**src/rtl/bch_enc_lfsr_stream_pkg.sv**
```systemverilog
// Shared types and elaboration-time GF(2^m) helpers for the BCH encoder.
// gen_poly() builds g(x) as the LCM of the minimal polynomials of alpha^1..alpha^2t.
package bch_enc_lfsr_stream_pkg;

   localparam int unsigned GEN_MAX = 32;

   typedef logic [GEN_MAX:0] gen_t;
   typedef logic data_t;

   typedef enum logic [1:0] {
      cRESET,
      cDATA,
      cPARITY
   } state_t;

   function automatic int unsigned gf_mult_a_by_b(input int unsigned a, input int unsigned b,
                                                  input int unsigned m, input int unsigned irrpol);
      int unsigned p;
      int unsigned x;
      p = 0;
      x = a;
      for (int unsigned i = 0; i < m; i++) begin
         if (((b >> i) & 1) != 0) p = p ^ x;
         x = x << 1;
         if (((x >> m) & 1) != 0) x = x ^ irrpol;
      end
      return p;
   endfunction

   // Product of (x + alpha^j) over the union of the cyclotomic classes of 1..2t; the
   // coefficients land in GF(2), so only bit 0 of each survives.
   function automatic gen_t gen_poly(input int unsigned m, input int unsigned n,
                                     input int unsigned d, input int unsigned irrpol);
      int unsigned coef [GEN_MAX+1];
      logic [63:0] mark;
      int unsigned e;
      int unsigned a;
      int unsigned t2;
      gen_t        g;
      for (int k = 0; k <= GEN_MAX; k++) coef[k] = 0;
      coef[0] = 1;
      mark    = '0;
      t2      = 2 * ((d - 1) / 2);
      for (int unsigned i = 1; i <= t2; i++) begin
         e = i % n;
         for (int unsigned j = 0; j < m; j++) begin
            mark = mark | (64'd1 << e);
            e    = (e * 2) % n;
         end
      end
      a = 1;
      for (int unsigned j = 0; j < n; j++) begin
         if (((mark >> j) & 64'd1) != 64'd0) begin
            for (int k = GEN_MAX; k > 0; k--) begin
               coef[k] = coef[k-1] ^ gf_mult_a_by_b(coef[k], a, m, irrpol);
            end
            coef[0] = gf_mult_a_by_b(coef[0], a, m, irrpol);
         end
         a = gf_mult_a_by_b(a, 2, m, irrpol);
      end
      g = '0;
      for (int k = 0; k <= GEN_MAX; k++) g[k] = ((coef[k] & 1) != 0);
      return g;
   endfunction

   function automatic int unsigned poly_deg(input gen_t g);
      int unsigned deg;
      deg = 0;
      for (int i = 0; i <= GEN_MAX; i++) if (g[i]) deg = i;
      return deg;
   endfunction

endpackage

```
**src/rtl/bch_enc_lfsr_stream_lfsr.sv**
```systemverilog
// P-bit generator-polynomial remainder register: absorbs data bits MSB first,
// then shifts the remainder out MSB first with zero fill.
module bch_enc_lfsr_stream_lfsr #(
   parameter int unsigned     P = 8,
   parameter logic [P-1:0]    G = 8'hD1
) (
   input  logic iclk,
   input  logic ireset,
   input  logic clear,
   input  logic shift_in,
   input  logic shift_out,
   input  logic din,
   output logic msb
);

   logic [P-1:0] r_q;
   logic [P-1:0] base;
   logic         fb;

   // A start-of-frame bit is folded into a zeroed register rather than the stale remainder.
   always_comb begin
      base = clear ? '0 : r_q;
      fb   = din ^ base[P-1];
   end

   always_ff @(posedge iclk) begin
      if (ireset) begin
         r_q <= '0;
      end else if (shift_in) begin
         r_q <= {base[P-2:0], 1'b0} ^ (fb ? G : '0);
      end else if (shift_out) begin
         r_q <= {r_q[P-2:0], 1'b0};
      end
   end

   assign msb = r_q[P-1];

endmodule

```
**src/rtl/bch_enc_lfsr_stream.sv**
```systemverilog
// Systematic serial BCH encoder: data bits pass through with one cycle of latency,
// then the P parity bits follow back to back.
module bch_enc_lfsr_stream
   import bch_enc_lfsr_stream_pkg::*;
#(
   parameter int unsigned m      = 4,
   parameter int unsigned k_max  = 7,
   parameter int unsigned d      = 5,
   parameter int unsigned n      = 15,
   parameter int unsigned irrpol = 19
) (
   input  logic iclk,
   input  logic ireset,
   input  logic iclkena,
   input  logic isop,
   input  logic ival,
   input  logic ieop,
   input  logic idat,
   output logic ordy,
   output logic osop,
   output logic oval,
   output logic oeop,
   output logic odat
);

   localparam gen_t        cGEN     = gen_poly(m, n, d, irrpol);
   localparam int unsigned cGEN_DEG = poly_deg(cGEN);
   localparam int unsigned cCNT_W   = (k_max > 2) ? $clog2(k_max) : 1;
   localparam int unsigned cPCNT_W  = (cGEN_DEG > 2) ? $clog2(cGEN_DEG) : 1;

   state_t              state_q;
   logic [cCNT_W-1:0]   cnt_q;
   logic [cCNT_W-1:0]   cnt_base;
   logic [cPCNT_W-1:0]  pcnt_q;
   logic                osop_q, oval_q, oeop_q, odat_q;
   logic                accept;
   logic                last_bit;
   logic                lfsr_msb;

   assign ordy     = (state_q == cDATA);
   assign accept   = ival & ordy & iclkena;
   // isop restarts the count so a frame can never inherit a stale position.
   assign cnt_base = isop ? '0 : cnt_q;
   assign last_bit = ieop | (cnt_base == cCNT_W'(k_max - 1));

   always_ff @(posedge iclk) begin
      if (ireset) begin
         state_q <= cRESET;
         cnt_q   <= '0;
         pcnt_q  <= '0;
         osop_q  <= 1'b0;
         oval_q  <= 1'b0;
         oeop_q  <= 1'b0;
         odat_q  <= 1'b0;
      end else if (iclkena) begin
         osop_q <= 1'b0;
         oval_q <= 1'b0;
         oeop_q <= 1'b0;
         odat_q <= 1'b0;
         unique case (state_q)
            cRESET: state_q <= cDATA;
            cDATA: begin
               if (ival) begin
                  oval_q <= 1'b1;
                  odat_q <= idat;
                  osop_q <= isop;
                  if (last_bit) begin
                     state_q <= cPARITY;
                     cnt_q   <= '0;
                     pcnt_q  <= cPCNT_W'(cGEN_DEG - 1);
                  end else begin
                     cnt_q <= cnt_base + 1'b1;
                  end
               end
            end
            cPARITY: begin
               oval_q <= 1'b1;
               odat_q <= lfsr_msb;
               if (pcnt_q == '0) begin
                  oeop_q  <= 1'b1;
                  state_q <= cDATA;
               end else begin
                  pcnt_q <= pcnt_q - 1'b1;
               end
            end
            default: state_q <= cRESET;
         endcase
      end
   end

   bch_enc_lfsr_stream_lfsr #(
      .P (cGEN_DEG),
      .G (cGEN[cGEN_DEG-1:0])
   ) u_lfsr (
      .iclk      (iclk),
      .ireset    (ireset),
      .clear     (accept & isop),
      .shift_in  (accept),
      .shift_out (iclkena & (state_q == cPARITY)),
      .din       (idat),
      .msb       (lfsr_msb)
   );

   assign osop = osop_q;
   assign oval = oval_q;
   assign oeop = oeop_q;
   assign odat = odat_q;

endmodule

```
**config.mk**
```make
export PLATFORM = ihp-sg13g2
export DESIGN_NAME = bch_enc_lfsr_stream
export DESIGN_NICKNAME = d
export VERILOG_FILES = /design/src/rtl/bch_enc_lfsr_stream_pkg.sv /design/src/rtl/bch_enc_lfsr_stream_lfsr.sv /design/src/rtl/bch_enc_lfsr_stream.sv
export SDC_FILE = /design/constraint.sdc
export NUM_CORES = 1
export LEC_CHECK = 0
export BUFFER_PORTS_ARGS = -buffer_cell sg13g2_buf_4
export CORE_AREA = 20 20 83 86
export CTS_BUF_LIST = sg13g2_buf_4
export CTS_CLUSTER_DIAMETER = 150
export DETAILED_ROUTE_END_ITERATION = 10
export DIE_AREA = 0 0 103 106
export MAX_ROUTING_LAYER = Metal4
export PLACE_DENSITY = 0.74
export SETUP_SLACK_MARGIN = 0.5
export SLEW_MARGIN = 15
export SYNTH_ARGS = -nofsm -noshare
export SYNTH_HDL_FRONTEND = slang
export SYNTH_SLANG_ARGS = --single-unit
```
**constraint.sdc**
```tcl
create_clock -name iclk -period 1 [get_ports iclk]
set_clock_uncertainty 0.15 [all_clocks]
set_input_delay 0.2 -clock iclk [delete_from_list [all_inputs] [get_ports iclk]]
set_output_delay 0.2 -clock iclk [all_outputs]
set_load 0.03 [all_outputs]
```
==> results.sh, run 1 <==
export IMPL_run_status="finished with violations"
export IMPL_violations="setup timing"
export IMPL_startpoint_type="flop"
export IMPL_grt_setup_unrepaired="yes"
export IMPL_nNetsFinal=216
export IMPL_reg2regPathDepth=9
export IMPL_multiInputGateArea_um2=931
export IMPL_port_buffers=11
export IMPL_reg2reg_setup_slack_ns=-0.13
export IMPL_metal4_length_um=132
export IMPL_ant_nets=0
export IMPL_required_ns=0.93
export IMPL_gp_congestion=0.607
export IMPL_cts_max_level=2
export IMPL_clk_pin_slew_worst_paths_ns=0.04
export IMPL_initial_core_util_pct=52.1
export IMPL_fp_coreArea_um2=3770
export IMPL_wl_metal2_mm=2.44
export IMPL_ios=12
export IMPL_hold_worst_slack_ns=0.0144
export IMPL_ys_warn_count=1
export IMPL_fin_crit_ns=1.13
export IMPL_cp_common_cell="buf_1"
export IMPL_slew_limit_headroom_pct=93.7
export IMPL_hp_class="in -> reg"
export IMPL_cp_cell_sequence="buf_2, buf_1, buf_1, buf_1, buf_1, buf_1, buf_1, and4_1, nor3_1"
export IMPL_synth_seq_cells=20
export IMPL_leakage_nw=72.3
export IMPL_fillers=185
export IMPL_grt_max_degree=8
export IMPL_crit_path_max_fanout=3
export IMPL_numCtsBuffers=5
export IMPL_post_synth_inst_count=123
export IMPL_drt_iter0_drc=64
export IMPL_critPathCapture="state_q[0]$_SDFFE_PP0P_"
export IMPL_antenna_found_initial=0
export IMPL_cp_startpoint="state_q[0]$_SDFFE_PP0P_"
export IMPL_cp_arrival_ns=1.06
export IMPL_wirelength_mm=4.17
export IMPL_vdd_drop_max_mv=4.91
export IMPL_dieArea_um2=10900
export IMPL_first_pass_iters=4
export IMPL_crit_slowest_cell="dfrbpq_2"
export IMPL_register_area_um2=994
export IMPL_maxSlewViolCount=0
export IMPL_layout_setup_ws_ns=-0.133
export IMPL_tightestPinTransition_ns=0.157
export IMPL_die_width_um=103
export IMPL_cts_tree="built"
export IMPL_clockBufferDepth=2
export IMPL_row_count=16
export IMPL_clock_sinks=20
export IMPL_vias_per_cell=5.54
export IMPL_finalNonFillerCells=210
export IMPL_p_per_area_nw_per_um2=583
export IMPL_nWellTaps=0
export IMPL_worst_path_largest_cell_delay_ns=0.20
export IMPL_avgRoutedWirePerCell_um=19.9
export IMPL_insertion_delay_ns=0.19
export IMPL_root_buffer="buf_4"
export IMPL_synth_top_area_share_pct=49.8
export IMPL_grt_pass1_vias=1152
export IMPL_critical_path_class="reg -> reg"
export IMPL_setup_viol=20
export IMPL_synth_top_area_cell="dfrbpq_1"
export IMPL_reg2reg_to="state_q[0]$_SDFFE_PP0P_"
export IMPL_die_h_um=106
export IMPL_drv_fanout=0
export IMPL_wl_metal3_mm=1.60
export IMPL_overflow=0
export IMPL_dpl_hpwl_mm=2.99
export IMPL_vias=1163
export IMPL_drcViolationCount=0
export IMPL_cts_hold_buffers=0
export IMPL_dp_cells=184
export IMPL_track_usage_pct=7.81
export IMPL_syn_area_um2=1970
export IMPL_worstReg2RegStart="state_q[0]$_SDFFE_PP0P_"
export IMPL_yosysSeqAreaShare_pct=49.8
export IMPL_finalCritPeriodShare_pct=113
export IMPL_max_freq_mhz=883
export IMPL_area_growth_pct=46.2
export IMPL_crit_path_end_kind="flop"
export IMPL_drive_above_1_share_pct=27.6
export IMPL_syn_avg_cell_area_um2=16.0
export IMPL_cap_violations=0
export IMPL_synth_cell_types=30
export IMPL_hold_violations=0
export IMPL_grt_pass1_wl_mm=6.72
export IMPL_synth_area_leaders="dfrbpq_1, a21oi_1, nand2_1"
export IMPL_antenna_cells=0
cells in the mapped netlist:
master,number
dfrbpq_1,20
nand2_1,14
a21oi_1,13
nor2_1,11
o21ai_1,11
inv_1,9
a221oi_1,6
a21o_1,5
a22oi_1,5
and2_1,3
nand2b_1,3
and4_1,2
buf_1,2
nor2b_1,2
nor4_1,2
a21oi_2,1
and3_1,1
buf_4,1
buf_8,1
inv_2,1
mux2_1,1
nand2b_2,1
nand3_1,1
nand3b_1,1
nand4_1,1
nor2b_2,1
nor3_1,1
or4_1,1
tiehi,1
xnor2_1,1
area by class of cell:
class	instances	share of cell area [%]
Inverter	10	2.02
Tie cell	20	5.05
Clock inverter	3	0.568
Timing Repair Buffer	64	22.9
Multi-Input combinational cell	88	32.4
Sequential cell	20	34.6
Clock buffer	5	2.52
layout by cell type, fill, tap and decap left out, drive strengths merged:
master	netlist	layout
buf	4	69
tiehi	1	20
dfrbpq	20	20
nand2	14	14
a21oi	14	14
inv	10	13
nor2	11	11
o21ai	11	11
a221oi	6	6
a22oi	5	5
a21o	5	5
nand2b	4	4
nor2b	3	3
and2	3	3
nor4	2	2
and4	2	2
and3	1	1
nand3b	1	1
mux2	1	1
xnor2	1	1
nand3	1	1
or4	1	1
nor3	1	1
nand4	1	1
kinds of logic after synthesis:
family,count (synthesis),synth area share [%]
AOI/OAI and AO/OA,41,22.2
xor gates and xnor gates,1,0.738
buffers and inverters,14,5.54
DFF,20,49.8
muxes,1,0.923
other,1,0.369
and+or+nand+nor,45,20.4
registers in the layout, summed over array words and instances (netlist names):
signal,count
cnt_q,3
oeop,1
oval,1
pcnt_q,3
osop,1
u_lfsr.r_q,8
state_q,2
odat,1
critical path, delay by kind of cell, from the launching register on:
family	cells	cell delay (ns)
buffers and inverters	7	0.49
flip-flops	1	0.20
AND/OR/NAND/NOR	2	0.18
timing repair:
item                                    CTS  global route
endpoints found under the setup margin   25            25
resized for setup                        18            13
setup buffers                            14             4
pin swaps                                15             6
worst min-delay path by stage:
stage	startpoint	to	cells past startpoint
detailed placement	u_lfsr.r_q[2]$_SDFFE_PP0P_	u_lfsr.r_q[2]$_SDFFE_PP0P_	2
global placement	u_lfsr.r_q[2]$_SDFFE_PP0P_	u_lfsr.r_q[3]$_SDFFE_PP0P_	2
finish	ireset	odat$_SDFFE_PP0P_	2
CTS	ireset	pcnt_q[1]$_SDFFE_PP0P_	2
global route	ireset	odat$_SDFFE_PP0P_	2
floorplan	ireset	pcnt_q[2]$_SDFFE_PP0P_	1
metrics by stage:
| stage | area, um^2 | util, % | TNS [ns] | setup slack [ns] | total power, mW |
|---|---|---|---|---|---|
| after floorplan | 2170 | - | -1.44 | -0.158 | 1.22 |
| after global placement | 2500 | 66.2 | -0.598 | -0.0786 | 1.27 |
| after detailed placement | 2500 | 66.2 | -0.950 | -0.103 | 1.28 |
| after CTS | 2780 | 73.8 | -0.969 | -0.0963 | 1.67 |
| after global routing | 2880 | 76.2 | -2.79 | -0.203 | 1.74 |
| final | 2880 | 76.2 | -1.49 | -0.133 | 1.68 |
layer usage:
layer / part of all wire (%) / global-route usage (%) / vias up
Metal1: - / - / 607
Metal2: 58 / 16.1 / 523
Metal3: 38 / 7.47 / 33
Metal4: 3.2 / 0 / 0
Metal5: 0 / - / -
power breakdown:
group / internal, mW / switching (mW)
Clock: 0.193 / 0.180
Combinational: 0.0922 / 0.0959
Sequential: 1.11 / 0.00952
Total: 1.39 / 0.285
(Power assumes the default switching activity.)
==> run 2: changes to the inputs <==
Settings changed: CORE_AREA 20 20 83 86 to default, CORE_MARGIN from default to 20, CORE_UTILIZATION from default to 25, DIE_AREA 0 0 103 106 to default, PLACE_DENSITY 0.74 to default.
==> run 2 against run 1 <==
The run still ends with setup timing unresolved. Power grew 0.98%. Clock power grew 6.4%. Hold slack lost 0.011 ns. Clock-buffer cell count is the same. Largest cell class unchanged. Setup slack gained 0.037 ns. First-iteration DRC count grew 7.8%. Routed wire length shrank 1.8%. Sequential power is essentially flat. Cell area shrank 0.69%.
==> results.sh, run 2 (synthesis results as in run 1) <==
export IMPL_worst_path_largest_cell_delay_ns=0.20
export IMPL_reg2regPathDepth=6
export IMPL_nNetsFinal=210
export IMPL_metal4_length_um=127
export IMPL_fin_crit_ns=1.10
export IMPL_reg_top3="u_lfsr.r_q: 8 flops, cnt_q: 3 flops, pcnt_q: 3 flops"
export IMPL_drt_iter0_drc=69
export IMPL_hold_worst_slack_ns=0.00363
export IMPL_drive_above_1_share_pct=30.9
export IMPL_fp_coreArea_um2=7340
export IMPL_violations="setup timing"
export IMPL_grt_setup_unrepaired="yes"
export IMPL_wl_metal2_mm=2.12
export IMPL_required_ns=0.92
export IMPL_p_per_area_nw_per_um2=593
export IMPL_grt_pass1_wl_mm=6.55
export IMPL_setup_viol=20
export IMPL_holdPathStages=2
export IMPL_worstHoldStart="ireset"
export IMPL_antenna_cells=0
export IMPL_cts_tree="built"
export IMPL_clock_sinks=20
export IMPL_gp_congestion=0.594
export IMPL_initial_core_util_pct=26.8
export IMPL_first_pass_iters=4
export IMPL_worstReg2RegStart="state_q[0]$_SDFFE_PP0P_"
export IMPL_port_buffers=11
export IMPL_cp_cell_sequence="nor2b_2, and3_2, buf_1, buf_8, nand2_1, a21oi_1"
export IMPL_finalCritPeriodShare_pct=110
export IMPL_reg2reg_to="odat$_SDFFE_PP0P_"
export IMPL_layout_setup_ws_ns=-0.0958
export IMPL_drcViolationCount=0
export IMPL_avgRoutedWirePerCell_um=20.1
export IMPL_crit_path_end_kind="flop"
export IMPL_vdd_drop_max_mv=4.54
export IMPL_tns_ns=-0.901
export IMPL_critical_path_class="reg -> reg"
export IMPL_hold_violations=0
export IMPL_slew_limit_headroom_pct=94.0
export IMPL_tightestPinTransition_ns=0.149
export IMPL_hp_class="in -> reg"
export IMPL_ant_nets=0
export IMPL_wl_metal3_mm=1.85
export IMPL_dieArea_um2=16600
export IMPL_startpoint_type="flop"
export IMPL_final_common_cell="buf_1"
export IMPL_track_usage_pct=5.10
export IMPL_ios=12
export IMPL_maxSlewViolCount=0
export IMPL_layout_common_cells="buf_1, tiehi, dfrbpq_1, buf_2"
export IMPL_wirelength_mm=4.10
export IMPL_numCtsBuffers=5
export IMPL_clockBufferDepth=2
export IMPL_max_freq_mhz=913
export IMPL_crit_slowest_cell="dfrbpq_2"
export IMPL_top_register="u_lfsr.r_q"
export IMPL_cp_arrival_ns=1.02
export IMPL_vias_per_cell=5.28
export IMPL_cap_violations=0
export IMPL_drv_fanout=0
export IMPL_grt_max_degree=8
export IMPL_run_status="finished with violations"
export IMPL_cts_max_level=2
export IMPL_row_count=22
export IMPL_vias=1077
export IMPL_grt_pass1_vias=1100
export IMPL_crit_path_max_fanout=5
export IMPL_leakage_nw=293
export IMPL_insertion_delay_ns=0.19
export IMPL_die_h_um=129
export IMPL_area_growth_pct=45.2
export IMPL_whs_endpoint="oeop$_SDFFE_PP0P_"
export IMPL_die_width_um=129
export IMPL_root_buffer="buf_4"
export IMPL_overflow=0
export IMPL_reg2reg_setup_slack_ns=-0.1
export IMPL_antenna_found_initial=0
export IMPL_dpl_hpwl_mm=2.85
export IMPL_largest_reg_flops=8
export IMPL_clk_pin_slew_worst_paths_ns=0.04
export IMPL_nWellTaps=0
run 2: changes by cell type in the layout (fill, tap and decap cells not counted), sizes merged:
cell,change
buf,-6
run 2: through the flow:
step / cell area [um^2] / util (%) / instances / total power, mW / setup WS (ns)
after detailed placement: 2490 / 34.0 / 183 / 1.28 / -0.0930
after global routing: 2860 / 38.9 / 204 / 1.76 / -0.151
after global placement: 2490 / 34.0 / 183 / 1.28 / -0.0665
after floorplan: 2170 / - / 142 / 1.22 / -0.158
after CTS: 2790 / 38.0 / 201 / 1.70 / -0.0651
final: 2860 / 38.9 / 204 / 1.69 / -0.0958
run 2: worst max path at each step:
stage	start	endpoint	slack, ns	cells past startpoint
floorplan	state_q[0]$_SDFFE_PP0P_	cnt_q[2]$_SDFFE_PP0P_	-0.16	5
CTS	state_q[0]$_SDFFE_PP0P_	ordy	-0.07	3
finish	state_q[0]$_SDFFE_PP0P_	odat$_SDFFE_PP0P_	-0.1	6
detailed placement	state_q[0]$_SDFFE_PP0P_	pcnt_q[2]$_SDFFE_PP0P_	-0.09	4
global placement	state_q[0]$_SDFFE_PP0P_	pcnt_q[2]$_SDFFE_PP0P_	-0.07	4
global route	state_q[0]$_SDFFE_PP0P_	cnt_q[2]$_SDFFE_PP0P_	-0.15	4
run 2: timing repair:
action                     in CTS  in global routing
hold endpoints to repair        1                  1
pin swaps                      15                  6
setup endpoints to repair      25                 25
gates resized for setup        26                  9
setup buffers                  10                  3
run 2: final cells by class:
cell class / count / area, um^2
timing repair buffer: 58 / 601
sequential: 20 / 994
fill: 480 / 4490
tie: 20 / 145
clock inverter: 3 / 16.3
multi-input combinational: 88 / 969
clock buffer: 5 / 72.6
inverter: 10 / 58.1
run 2: worst max-delay path, delay by kind of cell (launching register included):
| kind | cells | cell delay, ns |
|---|---|---|
| flops | 1 | 0.20 |
| compound gates | 1 | 0.07 |
| simple gates | 3 | 0.36 |
| buf+inv | 2 | 0.18 |
run 2: power breakdown:
| group | switching, mW | internal, mW |
|---|---|---|
| combinational | 0.0927 | 0.0882 |
| clock | 0.204 | 0.193 |
| sequential | 0.00975 | 1.11 |
run 2: per-layer routing:
metal | part of all wire [%] | track usage [%] | vias up
Metal1 | - | - | 591
Metal3 | 45 | 5.93 | 23
Metal2 | 52 | 9.10 | 463
Metal5 | 0 | - | -
Metal4 | 3.1 | 0 | 0
==> run 3: changes to the inputs <==
Settings changed: CELL_PAD_IN_SITES_DETAIL_PLACEMENT from default to 1, CELL_PAD_IN_SITES_GLOBAL_PLACEMENT from default to 1, PLACE_DENSITY_LB_ADDON from default to 0.1.
==> run 3 against run 2 <==
The run still ends with setup timing unresolved. Core utilization rose by 0.69 points. First-iteration DRC count decreased by 42%. Hold slack improved by 0.11 ns. Sequential power about the same. Cell area is 1.8% higher. Via count grew 1.1%. Clock power decreased by 2%. Register-to-register slack barely moved. Clock-buffer cell count did not move. Power grew 0.25%. Sequential share of layout area decreased by 0.61 points. Critical endpoint is now u_lfsr.r_q[6]$_SDFFE_PP0P_.
==> results.sh, run 3 (synthesis results as in run 1) <==
export IMPL_cap_violations=0
export IMPL_cp_arrival_ns=1.01
export IMPL_dp_slack_ns=-0.128
export IMPL_final_area_um2=2910
export IMPL_register_area_um2=994
export IMPL_final_common_cell="buf_1"
export IMPL_fin_crit_ns=1.10
export IMPL_max_freq_mhz=912
export IMPL_clkPwrFrac_pct=23.0
export IMPL_drcViolationCount=0
export IMPL_insertion_delay_ns=0.19
export IMPL_area_growth_pct=47.8
export IMPL_dieArea_um2=16600
export IMPL_track_usage_pct=5.86
export IMPL_root_buffer="buf_4"
export IMPL_leakage_nw=276
export IMPL_cts_hold_buffers=0
export IMPL_first_pass_iters=4
export IMPL_grt_max_degree=9
export IMPL_overflow=0
export IMPL_nWellTaps=0
export IMPL_crit_path_end_kind="flop"
export IMPL_clockBufferDepth=2
export IMPL_fillers=529
export IMPL_maxSlewViolCount=0
export IMPL_slew_limit_headroom_pct=93.4
export IMPL_cts_tree="built"
export IMPL_antenna_cells=0
export IMPL_vdd_drop_max_mv=4.32
export IMPL_multiInputGateArea_um2=956
export IMPL_clock_sinks=20
export IMPL_finalCritPeriodShare_pct=110
export IMPL_numCtsBuffers=5
export IMPL_dpl_cell_area_um2=2540
export IMPL_ant_nets=0
export IMPL_drv_fanout=0
export IMPL_pwr_share_comb_pct=11.3
export IMPL_tightestPinTransition_ns=0.165
export IMPL_vias=1089
export IMPL_post_route_util_pct=39.6
export IMPL_crit_path_max_fanout=4
export IMPL_initial_core_util_pct=26.8
export IMPL_port_buffers=11
export IMPL_p_int_mw=1.39
export IMPL_layout_setup_ws_ns=-0.0965
export IMPL_dpl_hpwl_mm=3.52
export IMPL_reg_top3="u_lfsr.r_q: 8 flops, cnt_q: 3 flops, pcnt_q: 3 flops"
export IMPL_critical_path_class="reg -> reg"
export IMPL_swShare_pct=17.9
export IMPL_ios=12
export IMPL_wirelength_mm=4.61
export IMPL_grt_pass1_wl_mm=7.68
export IMPL_gp_congestion=0.567
export IMPL_p_per_area_nw_per_um2=584
export IMPL_cts_max_level=2
export IMPL_grt_setup_unrepaired="yes"
export IMPL_share_seq_of_total_power_pct=65.7
export IMPL_largest_reg_flops=8
export IMPL_grt_pass1_vias=1216
export IMPL_setup_viol=19
export IMPL_layout_common_cells="buf_1, tiehi, dfrbpq_1"
export IMPL_run_status="finished with violations"
export IMPL_startpoint_type="flop"
export IMPL_drt_iter0_drc=40
export IMPL_clk_pin_slew_worst_paths_ns=0.05
export IMPL_die_width_um=129
export IMPL_top_register="u_lfsr.r_q"
export IMPL_vias_per_cell=5.21
export IMPL_required_ns=0.91
export IMPL_row_count=22
export IMPL_die_h_um=129
export IMPL_drive_above_1_share_pct=29.2
export IMPL_antenna_found_initial=0
export IMPL_fp_coreArea_um2=7340
export IMPL_p_sw_uw=304
export IMPL_violations="setup timing"
export IMPL_hold_violations=0
export IMPL_hp_class="in -> reg"
export IMPL_avgRoutedWirePerCell_um=22.0
export IMPL_nNetsFinal=215
export IMPL_tns_ns=-1.20
## run 3: cell types whose count changed in the layout (fill, tap and decap cells not counted), sizes merged
cell  previous run  this run
buf             63        68
## run 3: metal layers
metal / track usage [%] / routed length [um] / up-vias
Metal3: 6.22 / 1820 / 14
Metal4: 0 / 97 / 0
Metal2: 11.3 / 2690 / 475
Metal5: - / 0 / -
Metal1: - / - / 600
## run 3: final timing paths
check                           cells after the start                       start  slack [ns]                    endpoint
worst max-delay path                                5     state_q[0]$_SDFFE_PP0P_        -0.1  u_lfsr.r_q[6]$_SDFFE_PP0P_
worst min-delay path                                4                        idat        0.11           odat$_SDFFE_PP0P_
worst max register to register                      5     state_q[0]$_SDFFE_PP0P_        -0.1  u_lfsr.r_q[6]$_SDFFE_PP0P_
worst min register to register                      2  u_lfsr.r_q[1]$_SDFFE_PP0P_        0.15  u_lfsr.r_q[2]$_SDFFE_PP0P_
## run 3: what timing repair did
action | in CTS | in global routing
endpoints found under the setup margin | 25 | 25
resized for setup | 29 | 4
setup buffers | 11 | 2
pin swaps | 17 | 4
## run 3: layout make-up
| type | instances | area share [%] |
|---|---|---|
| clock buffer | 5 | 2.50 |
| clock inverter | 3 | 0.562 |
| multi-input combinational | 88 | 32.9 |
| sequential | 20 | 34.2 |
| tie | 20 | 4.99 |
| inverter | 10 | 2.00 |
| timing repair buffer | 63 | 22.8 |
## run 3: power groups by stage
stage	Clock (mW)	Sequential (mW)	Combinational, mW
2_1_floorplan	0	1.13	0.0875
3_3_place_gp	0	1.13	0.159
3_5_place_dp	0	1.13	0.161
4_1_cts	0.413	1.11	0.189
5_1_grt	0.438	1.11	0.212
6_report	0.391	1.12	0.191
## run 3: critical path, cell delays in order (launching register included)
cell	delay [ns]
dfrbpq_2	0.20
buf_1	0.08
nand3b_1	0.14
a21o_2	0.20
a21oi_2	0.11
a221oi_1	0.10
## run 3: stage by stage
step                      power (mW)  hold slack [ns]  std cells
after floorplan                 1.22            0.106        142
after global placement          1.29            0.133        188
after detailed placement        1.29            0.138        188
after CTS                       1.72            0.101        207
after global routing            1.76            0.103        209
final                           1.70            0.110        209
